### src/rtl/vent_fan_if.sv
// Room fan link: ventilation request and demand level in, fan drive and status out.
interface vent_fan_if;
    logic       state_vintilation;
    logic [3:0] counter;
    logic       fan_pwm;
    logic       fan_on;
    logic [3:0] speed;
    logic       ramp_busy;
    logic [1:0] fsm_state;

    modport master (
        output state_vintilation, counter,
        input  fan_pwm, fan_on, speed, ramp_busy, fsm_state
    );

    modport slave (
        input  state_vintilation, counter,
        output fan_pwm, fan_on, speed, ramp_busy, fsm_state
    );
endinterface

### src/rtl/vent_fan_driver.sv
// Room fan driver: soft-ramped duty level, PWM output and a minimum run time
// so short ventilation requests never cycle the motor.
module vent_fan_driver #(
    parameter int unsigned RAMP_DIV = 8,
    parameter int unsigned MIN_ON   = 32,
    parameter int unsigned MIN_DUTY = 4
) (
    input  logic      clk,
    input  logic      rst,
    vent_fan_if.slave bus
);
    localparam int unsigned PW = (RAMP_DIV > 2) ? $clog2(RAMP_DIV) : 1;
    localparam int unsigned TW = 8;
    localparam logic [PW-1:0] PRE_LAST   = PW'(RAMP_DIV - 1);
    localparam logic [3:0]    DUTY_FLOOR = 4'(MIN_DUTY);
    localparam logic [TW-1:0] TMR_LOAD   = TW'(MIN_ON);

    typedef enum logic [1:0] {
        ST_OFF  = 2'd0,
        ST_RAMP = 2'd1,
        ST_RUN  = 2'd2
    } state_t;

    state_t        state;
    logic [3:0]    speed;
    logic [3:0]    pwm_cnt;
    logic [PW-1:0] prescaler;
    logic [TW-1:0] min_timer;
    logic          fan_on;
    logic          fan_pwm;
    logic          ramp_busy;

    logic          hold_c;
    logic [3:0]    target_c;
    logic          step_c;

    // Demand is live every cycle; the run timer keeps it alive after the request drops.
    always_comb begin
        hold_c   = bus.state_vintilation | (min_timer != '0);
        target_c = 4'd0;
        if (hold_c) begin
            target_c = (bus.counter > DUTY_FLOOR) ? bus.counter : DUTY_FLOOR;
        end
        step_c   = (prescaler == PRE_LAST);
    end

    always_ff @(posedge clk) begin
        if (!rst) begin
            state     <= ST_OFF;
            speed     <= 4'd0;
            pwm_cnt   <= 4'd0;
            prescaler <= '0;
            min_timer <= '0;
            fan_on    <= 1'b0;
            fan_pwm   <= 1'b0;
            ramp_busy <= 1'b0;
        end else begin
            pwm_cnt <= pwm_cnt + 4'd1;
            fan_pwm <= (pwm_cnt < speed);
            if (min_timer != '0) begin
                min_timer <= min_timer - TW'(1);
            end

            case (state)
                ST_OFF: begin
                    speed <= 4'd0;
                    if (bus.state_vintilation) begin
                        state     <= ST_RAMP;
                        fan_on    <= 1'b1;
                        ramp_busy <= 1'b1;
                        min_timer <= TMR_LOAD;
                        prescaler <= '0;
                    end
                end
                ST_RAMP: begin
                    if ((speed == target_c) && (target_c != 4'd0)) begin
                        state     <= ST_RUN;
                        ramp_busy <= 1'b0;
                    end else if ((speed == 4'd0) && (target_c == 4'd0)) begin
                        state     <= ST_OFF;
                        fan_on    <= 1'b0;
                        ramp_busy <= 1'b0;
                    end else if (step_c) begin
                        // Direction is re-evaluated at each step so target changes re-aim the ramp.
                        prescaler <= '0;
                        if (speed < target_c) begin
                            speed <= speed + 4'd1;
                        end else if (speed > target_c) begin
                            speed <= speed - 4'd1;
                        end
                    end else begin
                        prescaler <= prescaler + PW'(1);
                    end
                end
                ST_RUN: begin
                    if (target_c != speed) begin
                        state     <= ST_RAMP;
                        ramp_busy <= 1'b1;
                        prescaler <= '0;
                    end
                end
                default: begin
                    state     <= ST_OFF;
                    speed     <= 4'd0;
                    fan_on    <= 1'b0;
                    ramp_busy <= 1'b0;
                end
            endcase
        end
    end

    assign bus.fsm_state = state;
    assign bus.speed     = speed;
    assign bus.fan_on    = fan_on;
    assign bus.fan_pwm   = fan_pwm;
    assign bus.ramp_busy = ramp_busy;
endmodule

### src/flat_wrapper.sv
// flat-port wrapper written by rule: the top's interface ports become plain ports
module vent_fan_driver_flat 
#(
    parameter int unsigned RAMP_DIV = 8,
    parameter int unsigned MIN_ON   = 32,
    parameter int unsigned MIN_DUTY = 4
)
  (clk, rst, bus_state_vintilation, bus_counter, bus_fan_pwm, bus_fan_on, bus_speed, bus_ramp_busy, bus_fsm_state);
  vent_fan_if bus_i ();
  input  logic clk;
  input  logic rst;
  input wire logic [$bits(bus_i.state_vintilation)-1:0] bus_state_vintilation;
  input wire logic [$bits(bus_i.counter)-1:0] bus_counter;
  output wire logic [$bits(bus_i.fan_pwm)-1:0] bus_fan_pwm;
  output wire logic [$bits(bus_i.fan_on)-1:0] bus_fan_on;
  output wire logic [$bits(bus_i.speed)-1:0] bus_speed;
  output wire logic [$bits(bus_i.ramp_busy)-1:0] bus_ramp_busy;
  output wire logic [$bits(bus_i.fsm_state)-1:0] bus_fsm_state;
  assign bus_i.state_vintilation = bus_state_vintilation;
  assign bus_i.counter = bus_counter;
  assign bus_fan_pwm = bus_i.fan_pwm;
  assign bus_fan_on = bus_i.fan_on;
  assign bus_speed = bus_i.speed;
  assign bus_ramp_busy = bus_i.ramp_busy;
  assign bus_fsm_state = bus_i.fsm_state;
  vent_fan_driver #(.RAMP_DIV(RAMP_DIV), .MIN_ON(MIN_ON), .MIN_DUTY(MIN_DUTY)) u_core (.clk(clk), .rst(rst), .bus(bus_i));
endmodule
### config.mk
export PLATFORM = asap7
export DESIGN_NAME = vent_fan_driver_flat
export DESIGN_NICKNAME = d
export VERILOG_FILES = /design/src/rtl/vent_fan_if.sv /design/src/rtl/vent_fan_driver.sv /design/src/flat_wrapper.sv
export SDC_FILE = /design/constraint.sdc
export NUM_CORES = 1
export LEC_CHECK = 0
export ABC_AREA = 1
export ABC_CLOCK_PERIOD_IN_PS = 370
export BUFFER_PORTS_ARGS = -buffer_cell BUFx4_ASAP7_75t_R
export CAP_MARGIN = 20
export CORE_MARGIN = 0.5
export CORE_UTILIZATION = 30
export CORNER = BC
export CTS_BUF_LIST = BUFx16f_ASAP7_75t_R
export DETAILED_ROUTE_END_ITERATION = 8
export GPL_ROUTABILITY_DRIVEN = 0
export SLEW_MARGIN = 5
export SYNTH_ARGS = -nofsm -noshare
export SYNTH_HDL_FRONTEND = slang
export SYNTH_SLANG_ARGS = --single-unit
export TNS_END_PERCENT = 100
### constraint.sdc
# times in ps, capacitances in fF
create_clock -name clk -period 370 [get_ports clk]
set_clock_uncertainty 10 [all_clocks]
set_input_delay 74 -clock clk [delete_from_list [all_inputs] [get_ports clk]]
set_output_delay 74 -clock clk [all_outputs]
set_load 0.5 [all_outputs]
Word-level counts from Yosys, hierarchy flattened

Index checks and enable logic that the tools add are counted.

Bits in registers: 24
Bits of input ports: 7
Output and inout port bits: 9
Logic and storage cells: 73

Add/subtract/negate cells: 5
Order comparisons: 4
Eq/ne operators: 13
Mux-type cells: 29
Bitwise logic cells: 2
Reductions and logical operators: 12

Operators by type and width:

| kind                | count |
|---|---|
| $mux 4              | 7 |
| $mux 8              | 3 |
| $mux 3              | 5 |
| $reduce_and 5->1    | 2 |
| $pmux 3 s3          | 1 |
| $add 4x1->4 const B | 2 |
| $logic_not 4->1     | 2 |
| $lt 4x4->1          | 2 |
| $mux 2              | 4 |
| $pmux 4 s2          | 1 |
| $reduce_bool 8->1   | 1 |
| $sub 8x1->8 const B | 1 |
| $ne 2x1->1 const B  | 3 |
| $ne 2x2->1 const B  | 3 |
| $ne 3x1->1 const B  | 2 |
| $pmux 1 s3          | 2 |
| $pmux 2 s3          | 1 |
| $mux 1              | 5 |
| $eq 4x4->1          | 1 |
| $gt 4x3->1 const B  | 1 |
| $gt 4x4->1          | 1 |
| $ne 4x4->1          | 1 |
| $reduce_and 4->1    | 1 |
| $reduce_bool 4->1   | 1 |
| 11 further kinds    | 12 |

Longest topological paths before layout

Gate-level depths: netlist of the first run.

Depth after elaboration: 10
Mapped depth: 14
Mapped depth without buffers: 14

Worst setup path before layout of the first run

Ideal clock, no wire load.

Path type: input-to-reg
Start: input port bus_state_vintilation
End: register u_core.prescaler[1]
Setup time: 15.2 ps
Data arrival time: 242.8 ps
Required time: 344.8 ps
Path slack: 102.0 ps
Stages on the path: 11
Buffers on the path: 0
Path through: INVx1 -> NAND3x2 -> AOI21x1 -> INVx2 -> AND3x1 -> AND3x2 -> NAND2x1 -> NAND2x2 -> OAI21x1 -> AO21x2 -> NOR2x2

Cells in the longest elaborated chain, start to end: 6
Elaborated cells on any way between the ends: 13
Classes of those cells: eq/ne: 6; mux: 1; bitwise: 1; reduce/logical: 5

RTL lines:

| what                                        | line                                         | source |
|---|---|---|
| from (decl)                                 | flat_wrapper.sv:12                           | `input wire logic [$bits(bus_i.state_vintilation)-1:0] bus_state_vintilation;` |
| $or 1x1->1                                  | vent_fan_driver.sv:39                        | `hold_c = bus.state_vintilation \| (min_timer != '0);` |
| $mux 4                                      | vent_fan_driver.sv:41                        | `if (hold_c) begin` |
| $eq 4x4->1, or another cell as far along    | vent_fan_driver.sv:76                        | `if ((speed == target_c) && (target_c != 4'd0)) begin` |
| $logic_and 1x1->1, on equally long branches | vent_fan_driver.sv:76, vent_fan_driver.sv:79 |  |
| $ne 2x2->1 (no line)                        | --                                           |  |
| $reduce_and 5->1 (no line) (*)              | --                                           |  |
| to (signal assigned)                        | vent_fan_driver.sv:92                        | `prescaler <= prescaler + PW'(1);` |
| to (decl)                                   | vent_fan_driver.sv:27                        | `logic [PW-1:0] prescaler;` |

Every way passes the cells marked *; elsewhere a longest branch is shown, timed or not.
A chain may end at the register's enable or synchronous reset.

Final worst setup path of the first run

Start: register u_core.min_timer[0]
End: register u_core.prescaler[2]

Cells in the longest elaborated chain, start to end: 7
Elaborated cells on any way between the ends: 13
Classes of those cells: eq/ne: 5; mux: 1; bitwise: 1; reduce/logical: 6

RTL lines:

| what                                        | line                                         | source |
|---|---|---|
| from (decl)                                 | vent_fan_driver.sv:28                        | `logic [TW-1:0] min_timer;` |
| from (signal assigned)                      | vent_fan_driver.sv:61                        | `min_timer <= min_timer - TW'(1);` |
| $reduce_bool 8->1 (*)                       | vent_fan_driver.sv:39                        |  |
| $or 1x1->1 (*)                              | vent_fan_driver.sv:39                        |  |
| $mux 4 (*)                                  | vent_fan_driver.sv:41                        |  |
| $eq 4x4->1, or another cell as far along    | vent_fan_driver.sv:76                        |  |
| $logic_and 1x1->1, on equally long branches | vent_fan_driver.sv:76, vent_fan_driver.sv:79 |  |
| $ne 2x2->1 (no line)                        | --                                           |  |
| $reduce_and 5->1 (no line) (*)              | --                                           |  |

Marked as above.

==> impl_metrics.ini, run 1 <==
[global_routing]
grtUsagem4 = 0.01656
grt_max_degree = 14
grt_pass1_wl_um = 599
grt_use_m2 = 0.1250
use_m3 = 0.09655
grt_pass1_vias = 1393
grt_overflow = 0
grt_usage = 0.05112
busiest_layer = M2

[clock_network]
cts_max_path_buffers = 2
clk_pin_slew_ps = 9
clock-sinks = 23
cts_tree = done
clockRootBuffer = BUFx16f
ctsHoldBuffers = 0
cts_setup_buffers = 0
cts_max_level = 1
cts_resized = 0
clk_latency_ps = 29
cts_buffers = 3

[routing]
dr.first_iter.drc_count = 22
wirelength_um = 339
vias = 1412
dr.pass1.iters = 2
m2_length_um = 155
wl_per_cell_um = 1.314
wl_m4_um = 22
drc = 0
route.m3.wl_um = 154
vias_per_cell = 5.473
detail-route-antenna-nets = 0

[layout]
final_util = 0.3661
nets = 204
fin_cells = 258
fillers = 352
drive_above_1_share = 0.3520
num_antenna_cells = 0
area_growth_pct = 18.56
layout_common_cells = INVx1, DFFHQNx1, NOR2x1
design_area_um2 = 25.98

[worst_setup_path]
worstSetupEndpointType = register
crit_slowest_cell = DFFHQNx1
slowest_delay_ps = 44
cp-start-kind = register
path_common_cell = NAND2x2
arrival_ps = 289
path_cells = NAND2x2 -> NOR2x2 -> NAND2x2 -> OAI21x1 -> XOR2x2 -> NOR2x1 -> AND3x2 -> NAND2x1 -> NAND2x2 -> OAI21x1 -> AO21x2 -> NOR2x2
critPathBufInv = 0
worstPathRequired_ps = 381
worstSetupPathType = reg2reg
worstPathMaxFanout = 6
critPathTopFamily = simple AND/OR/NAND/NOR gates

[sta]
final_max_slew_viol_count = 0
setup_violations = 0
max_freq_mhz = 3607
maxSlewHeadroom = 0.8269
hold_violations = 0
tns_ps = 0
rsz0062_at_grt = false
period_share = 0.7493
period_needed_ps = 277.3
tightest_slew_ps = 55.41

[synthesis]
avgSynthCellArea_um2 = 0.1211
synthTopCellsByArea = DFFHQNx1, NOR2x1, NAND2x1
ys_ff_latch = 23
synth_cell_type_count = 27
syn_area_um2 = 21.91
yosysSeqAreaShare = 0.3061
syn_inst = 181
synth_area_leader_cell = DFFHQNx1
yosysTopAreaCellShare = 0.3061
syn_nets = 188
yosysWarnings = 1

[die]
core_um2 = 70.96
die_x_um = 9.546
die_y_um = 9.546
initial_core_util = 0.3088
ioPinCount = 16
die_area_um2 = 91.13
num_rows = 31

[place]
dp.final_hpwl_um = 276.7
place_area_um2 = 24.96
port_buffers = 15
dp.cells = 254

[power_and_ir_drop]
leakage_nw = 16.75
finalPower_w = 0.0005447
power.density_nw_per_um2 = 20970
irDropWorstVdd_mv = 4.878

[run]
cap_viol_max_count = 0

[outcome]
outcome = completed

[worst_hold_path]
hp-class = reg2reg
==> where the power goes <==
group          total [W]  internal [W]  switching [W]
logic           0.000279      0.000123       0.000156
clock network   0.000111     0.0000750      0.0000360
registers       0.000155      0.000132      0.0000233
total           0.000545      0.000330       0.000215
==> sequential cells by signal, summed over array words and instances, names as in the netlist <==
signal / count
u_core.bus.fsm_state: 1
u_core.bus.fan_on: 1
u_core.bus.fan_pwm: 1
u_core.prescaler: 3
u_core.min_timer: 8
u_core.bus.speed: 4
u_core.bus.ramp_busy: 1
u_core.pwm_cnt: 4
==> worst paths after layout <==
path	from	to	slack, ps	cells after the start
worst min register to register	u_core.min_timer[7]	u_core.min_timer[7]	33	1
worst max register to register	u_core.min_timer[0]	u_core.prescaler[2]	93	12
worst min-delay path	u_core.min_timer[7]	u_core.min_timer[7]	33	1
worst max-delay path	u_core.min_timer[0]	u_core.prescaler[2]	93	12
==> logic make-up (layout without fill, tap and decap cells) <==
group	after synthesis	count (layout)	share of synthesized area
xor+xnor	8	8	0.05921
flops	23	23	0.3061
buf+inv	31	46	0.06986
simple gates	71	71	0.3207
fa+ha+maj	4	4	0.02395
compound gates	44	44	0.2202
==> final cells by class <==
type | instances | area [um^2] | share of cell area
multi-input combinational | 127 | 13.68 | 0.5264
tap | 62 | 1.808 | 0.06958
clock buffer | 3 | 0.9623 | 0.03704
timing repair buffer | 15 | 1.531 | 0.05892
sequential | 23 | 6.707 | 0.2581
clock inverter | 1 | 0.05832 | 0.002245
inverter | 27 | 1.239 | 0.04770
==> Yosys cell counts (all sizes together) <==
library cell  instances
NAND2                22
BUF                   4
MAJ                   4
OR5                   1
AND2                 12
OAI21                 9
AO22                  1
OR3                   1
XOR2                  8
AOI211                1
OA21                 12
AND3                  7
AOI21                13
OR2                   1
NOR3                  1
AO21                  8
NOR2                 23
NAND3                 3
INV                  27
DFFHQN               23
==> metal layers <==
metal	vias to the layer above	part of all wire
M7	-	0
M6	0	0
M5	0	0.018
M4	10	0.065
M3	50	0.45
M2	749	0.46
M1	603	-
==> metrics by stage <==
stage,hold slack [ps],setup WS (ps)
after floorplan,31.96,102.0
after global placement,34.06,71.75
after detailed placement,33.15,69.32
after CTS,33.60,91.97
after global routing,34.63,81.56
final,33.43,92.75
Note: power is estimated with default switching activity, not from simulation.
==> run 2: changes to the inputs <==
--- a/config.mk
+++ b/config.mk
@@ -6,7 +6,7 @@
 export NUM_CORES = 1
 export LEC_CHECK = 0
 export ABC_AREA = 1
-export ABC_CLOCK_PERIOD_IN_PS = 370
+export ABC_CLOCK_PERIOD_IN_PS = 230
 export BUFFER_PORTS_ARGS = -buffer_cell BUFx4_ASAP7_75t_R
 export CAP_MARGIN = 20
 export CORE_MARGIN = 0.5
==> constraint.sdc (replaced) <==
# times in ps, capacitances in fF
create_clock -name clk -period 230 [get_ports clk]
set_clock_uncertainty 10 [all_clocks]
set_input_delay 46 -clock clk [delete_from_list [all_inputs] [get_ports clk]]
set_output_delay 46 -clock clk [all_outputs]
set_load 0.5 [all_outputs]
==> impl_metrics.ini, run 2 (synthesis gave the netlist of run 1 again) <==
[routing]
wl_per_cell_um = 1.259
dr.pass1.iters = 2
wirelength_um = 369
vias_per_cell = 5.276
dr.first_iter.drc_count = 16
vias = 1546
drc = 0
detail-route-antenna-nets = 0

[layout]
final_util = 0.4206
largest_reg_flops = 8
mostFrequentLayoutCell = BUFx3
regMostFlops = u_core.min_timer
fillers = 372
multi_input_area_um2 = 13.97
nets = 239
num_antenna_cells = 0
area_growth_pct = 36.19
design_area_um2 = 29.85
largestRegisters = u_core.min_timer: 8 flops, u_core.bus.speed: 4 flops, u_core.pwm_cnt: 4 flops
drive_above_1_share = 0.4719
layout_common_cells = BUFx3, DFFHQNx1, INVx1
seqCellArea_um2 = 6.707

[global_routing]
grt_usage = 0.05486
grt_pass1_wl_um = 622
grt_pass1_vias = 1464
grt_max_degree = 15
grt_overflow = 0

[power_and_ir_drop]
power.density_nw_per_um2 = 35820
irDropWorstVdd_mv = 6.219
leakage_nw = 21.40

[clock_network]
cts_max_level = 1
clock-sinks = 23
cts_buffers = 3
clk_pin_slew_ps = 11
cts_tree = done
clockRootBuffer = BUFx16f
ctsHoldBuffers = 0
clk_latency_ps = 30
cts_max_path_buffers = 2

[die]
initial_core_util = 0.3088
ioPinCount = 16
die_area_um2 = 91.13
core_um2 = 70.96
die_x_um = 9.546
num_rows = 31
die_y_um = 9.546

[sta]
setup_ws_ps = -29.01
period_share = 1.126
hold_violations = 0
period_needed_ps = 259.0
setup_violations = 9
max_freq_mhz = 3861
whs_ps = 30.18
rsz0062_at_grt = true
tightest_slew_ps = 47.81
maxSlewHeadroom = 0.8506
final_max_slew_viol_count = 0

[worst_setup_path]
worstSetupEndpointType = register
path_cells = NAND2x2 -> NOR2x2 -> BUFx6f -> NAND3x2 -> BUFx6f -> NAND3x1 -> AND3x1 -> AND3x4 -> AO21x1 -> OAI21x1 -> BUFx3 -> AOI21x1 -> NOR2x2
worstPathMaxFanout = 6
cp-start-kind = register
worstSetupPathType = reg2reg
crit_slowest_cell = DFFHQNx1
worstPathRequired_ps = 241
critPathBufInv = 3
critPathTopFamily = simple AND/OR/NAND/NOR gates
slowest_delay_ps = 43
arrival_ps = 270

[place]
pre_cts_slack_ps = -31.34
place_area_um2 = 27.64
dp.final_hpwl_um = 303.2
port_buffers = 15

[run]
cap_viol_max_count = 0

[outcome]
outcome = finished with violations
violations = setup timing

[worst_hold_path]
hp-class = in2reg
==> run 2: changes by cell type in the layout (fill, tap and decap cells not counted), sizes merged <==
cell	previous run	this run
BUF	18	54
INV	28	27
==> run 2: final timing paths <==
path	endpoint	depth (start not counted)	slack, ps	from
min reg2reg	u_core.prescaler[2]	3	35	u_core.prescaler[2]
max	u_core.prescaler[2]	13	-29	u_core.min_timer[1]
min	u_core.bus.fan_on	2	30	rst
max reg2reg	u_core.prescaler[2]	13	-29	u_core.min_timer[1]
==> run 2: where the power goes <==
part           total [W]  internal [W]  leakage, nW  switching (W)
Sequential      0.000240      0.000211         3.74      0.0000288
Combinational   0.000608      0.000312         16.3       0.000295
Clock           0.000221      0.000158         1.30      0.0000626
Total            0.00107      0.000682         21.4       0.000387
==> run 2: routing by layer <==
layer / track usage / routed length, um / up-vias
M2: 0.1309 / 169 / 827
M4: 0.01702 / 15 / 9
M6: 0 / 0 / 0
M7: 0 / 0 / -
M5: 0.01149 / 7 / 0
M1: - / - / 674
M3: 0.1064 / 177 / 36
==> run 2: cell type report <==
class                           count  share of cell area
Timing Repair Buffer               50              0.1617
Sequential cell                    23              0.2247
Tap cell                           62             0.06058
Inverter                           27             0.04201
Clock buffer                        4             0.04299
Multi-Input combinational cell    127              0.4680
==> run 2: stage by stage <==
stage / setup TNS [ps] / total power (W) / instances
2_1_floorplan: -215.5 / 0.0006600 / 181
3_3_place_gp: -207.0 / 0.0007901 / 282
6_report: -187.6 / 0.001069 / 293
3_5_place_dp: -232.3 / 0.0007921 / 282
4_1_cts: -160.3 / 0.001050 / 289
5_1_grt: -263.4 / 0.001105 / 293
==> run 2: what timing repair did <==
item | 4_1_cts | 5_1_grt
gates resized for setup | 3 | 1
setup buffers | 3 | 4
setup endpoints to repair | 9 | 9
cloned | 0 | 0
pin swaps | 10 | 15
==> run 3: changes to the inputs <==
--- a/config.mk
+++ b/config.mk
@@ -5,8 +5,7 @@
 export SDC_FILE = /design/constraint.sdc
 export NUM_CORES = 1
 export LEC_CHECK = 0
-export ABC_AREA = 1
-export ABC_CLOCK_PERIOD_IN_PS = 230
+export ABC_CLOCK_PERIOD_IN_PS = 240
 export BUFFER_PORTS_ARGS = -buffer_cell BUFx4_ASAP7_75t_R
 export CAP_MARGIN = 20
 export CORE_MARGIN = 0.5
==> constraint.sdc (replaced) <==
# times in ps, capacitances in fF
create_clock -name clk -period 240 [get_ports clk]
set_clock_uncertainty 10 [all_clocks]
set_input_delay 48 -clock clk [delete_from_list [all_inputs] [get_ports clk]]
set_output_delay 48 -clock clk [all_outputs]
set_load 0.5 [all_outputs]
==> impl_metrics.ini, run 3 <==
[routing]
vias_per_cell = 5.814
vias = 1593
wl_per_cell_um = 1.358
dr.first_iter.drc_count = 7
highest_layer = M5
dr.pass1.iters = 3
route.m3.wl_um = 174
drc = 0
wirelength_um = 372
wl_m4_um = 17
detail-route-antenna-nets = 0
m2_length_um = 173

[clock_network]
clk_pin_slew_ps = 10
clockRootBuffer = BUFx16f
cts_max_level = 1
clk_latency_ps = 29
cts_buffers = 3
cts_max_path_buffers = 2
cts_tree = done
clock-sinks = 23

[layout]
num_antenna_cells = 0
drive_above_1_share = 0.5377
regMostFlops = u_core.min_timer
layout_common_cells = BUFx3, AND2x2, DFFHQNx1
largest_reg_flops = 8
nets = 220
largestRegisters = u_core.min_timer: 8 flops, u_core.bus.speed: 4 flops, u_core.pwm_cnt: 4 flops
mostFrequentLayoutCell = BUFx3
area_growth_pct = 25.79
fillers = 358

[worst_setup_path]
worstSetupPathType = reg2reg
worstPathRequired_ps = 250
reg2reg_depth = 7
worstSetupEndpointType = register
worstPathMaxFanout = 5
r2r-start = u_core.min_timer[2]
r2r_slack_ps = 1
cp-start-kind = register
regToRegEndpoint = u_core.bus.speed[2]
arrival_ps = 248

[die]
num_rows = 31
die_x_um = 9.659
die_area_um2 = 93.30
initial_core_util = 0.3130
die_y_um = 9.659
core_um2 = 71.86
ioPinCount = 16

[synthesis]
ys_ff_latch = 23
syn_area_um2 = 22.50
synth_flop_cell = DFFHQNx1
yosysTopAreaCellShare = 0.2981
synthTopCellsByArea = DFFHQNx1, AND2x2, OA21x2
yosysWarnings = 1
yosysSeqAreaShare = 0.2981
async_reset_ff_frac = 0
syn_nets = 183
synth_area_leader_cell = DFFHQNx1
synth_most_common_cell = AND2x2
synth_common_cells = AND2x2, DFFHQNx1, OA21x2
avgSynthCellArea_um2 = 0.1278
syn_inst = 176
synth_cell_type_count = 37

[power_and_ir_drop]
leakage_nw = 19.45
finalPower_w = 0.0008265
irDropWorstVdd_mv = 4.496
power.density_nw_per_um2 = 29210

[sta]
hold_violations = 0
maxSlewHeadroom = 0.8664
whs_ps = 34.45
final_max_slew_viol_count = 0
setup_violations = 0
max_freq_mhz = 4186
tightest_slew_ps = 42.75
period_needed_ps = 238.9
period_share = 0.9953
rsz0062_at_grt = true

[global_routing]
grt_pass1_wl_um = 623
grt_usage = 0.05360
grt_overflow = 0
grt_pass1_vias = 1469
grt_max_degree = 15

[outcome]
outcome = completed

[place]
dp.final_hpwl_um = 306.8
port_buffers = 15

[worst_hold_path]
holdCritStartpoint = rst
hp-class = in2reg
hold_path_end = u_core.pwm_cnt[2]
hold_depth = 2

[run]
cap_viol_max_count = 0
-- run 3: final cells by class --
| type | count | area (um^2) | area share |
|---|---|---|---|
| Inverter | 16 | 0.7144 | 0.02524 |
| Timing Repair Buffer | 42 | 3.893 | 0.1376 |
| Sequential cell | 23 | 6.707 | 0.2370 |
| Clock buffer | 3 | 0.9623 | 0.03400 |
| Tap cell | 62 | 1.808 | 0.06388 |
| Multi-Input combinational cell | 127 | 14.17 | 0.5008 |
| Clock inverter | 1 | 0.04374 | 0.001546 |
-- run 3: worst max-delay path, stage by stage (launching register included) --
cell	delay, ps
DFFHQNx1	39
AND4x2	37
AO31x2	19
XNOR2x2	29
OR5x1	31
NAND2x1	18
AO221x1	24
OA31x2	20
-- run 3: where the power goes --
part	internal, W	switching [W]
Sequential	0.000198	0.0000195
Clock	0.000115	0.0000553
Combinational	0.000235	0.000204
Total	0.000548	0.000279
-- run 3: worst max-delay path by stage --
stage	start	to	slack, ps	depth (start not counted)
finish	u_core.min_timer[2]	u_core.bus.speed[2]	1	7
global route	u_core.min_timer[2]	u_core.bus.speed[2]	-4	7
CTS	u_core.min_timer[2]	u_core.bus.speed[2]	1	7
detailed placement	bus_state_vintilation	u_core.bus.speed[2]	-13	8
global placement	bus_state_vintilation	u_core.bus.speed[2]	-11	8
floorplan	u_core.min_timer[0]	u_core.bus.speed[2]	-8	8
-- run 3: kinds of logic (layout without fill, tap and decap cells) --
group | after synthesis | count (layout) | synth area share
AO/OA/AOI/OAI | 49 | 49 | 0.2638
XOR/XNOR | 6 | 6 | 0.04277
buffers and inverters | 26 | 62 | 0.07323
AND/OR/NAND/NOR | 69 | 69 | 0.3046
adder cells (fa/ha/maj) | 3 | 3 | 0.01750
flip-flops | 23 | 23 | 0.2981
-- run 3: what timing repair did --
item                       CTS  global route
setup buffers                0             0
pin swaps                    0             3
setup endpoints to repair    1             2
hold buffers                 0             0
resized for setup            1             1
-- run 3: per-layer routing --
layer  vias up  global-route usage
M1         690                   -
M2         841              0.1309
M3          50              0.1025
M4          12            0.008632
M5           0             0.01841
M6           0                   0
M7           -                   0
-- run 3: per-stage QoR --
step	setup WS [ps]	TNS, ps	instance area [um^2]	instances	util
final	1.130	0	28.30	274	0.3938
after global routing	-4.293	-4.293	28.30	274	0.3938
after CTS	1.408	0	28.29	274	0.3936
after detailed placement	-13.45	-51.80	27.26	270	0.3794
after global placement	-10.82	-41.86	27.26	270	0.3794
after floorplan	-8.386	-8.386	22.50	176	-
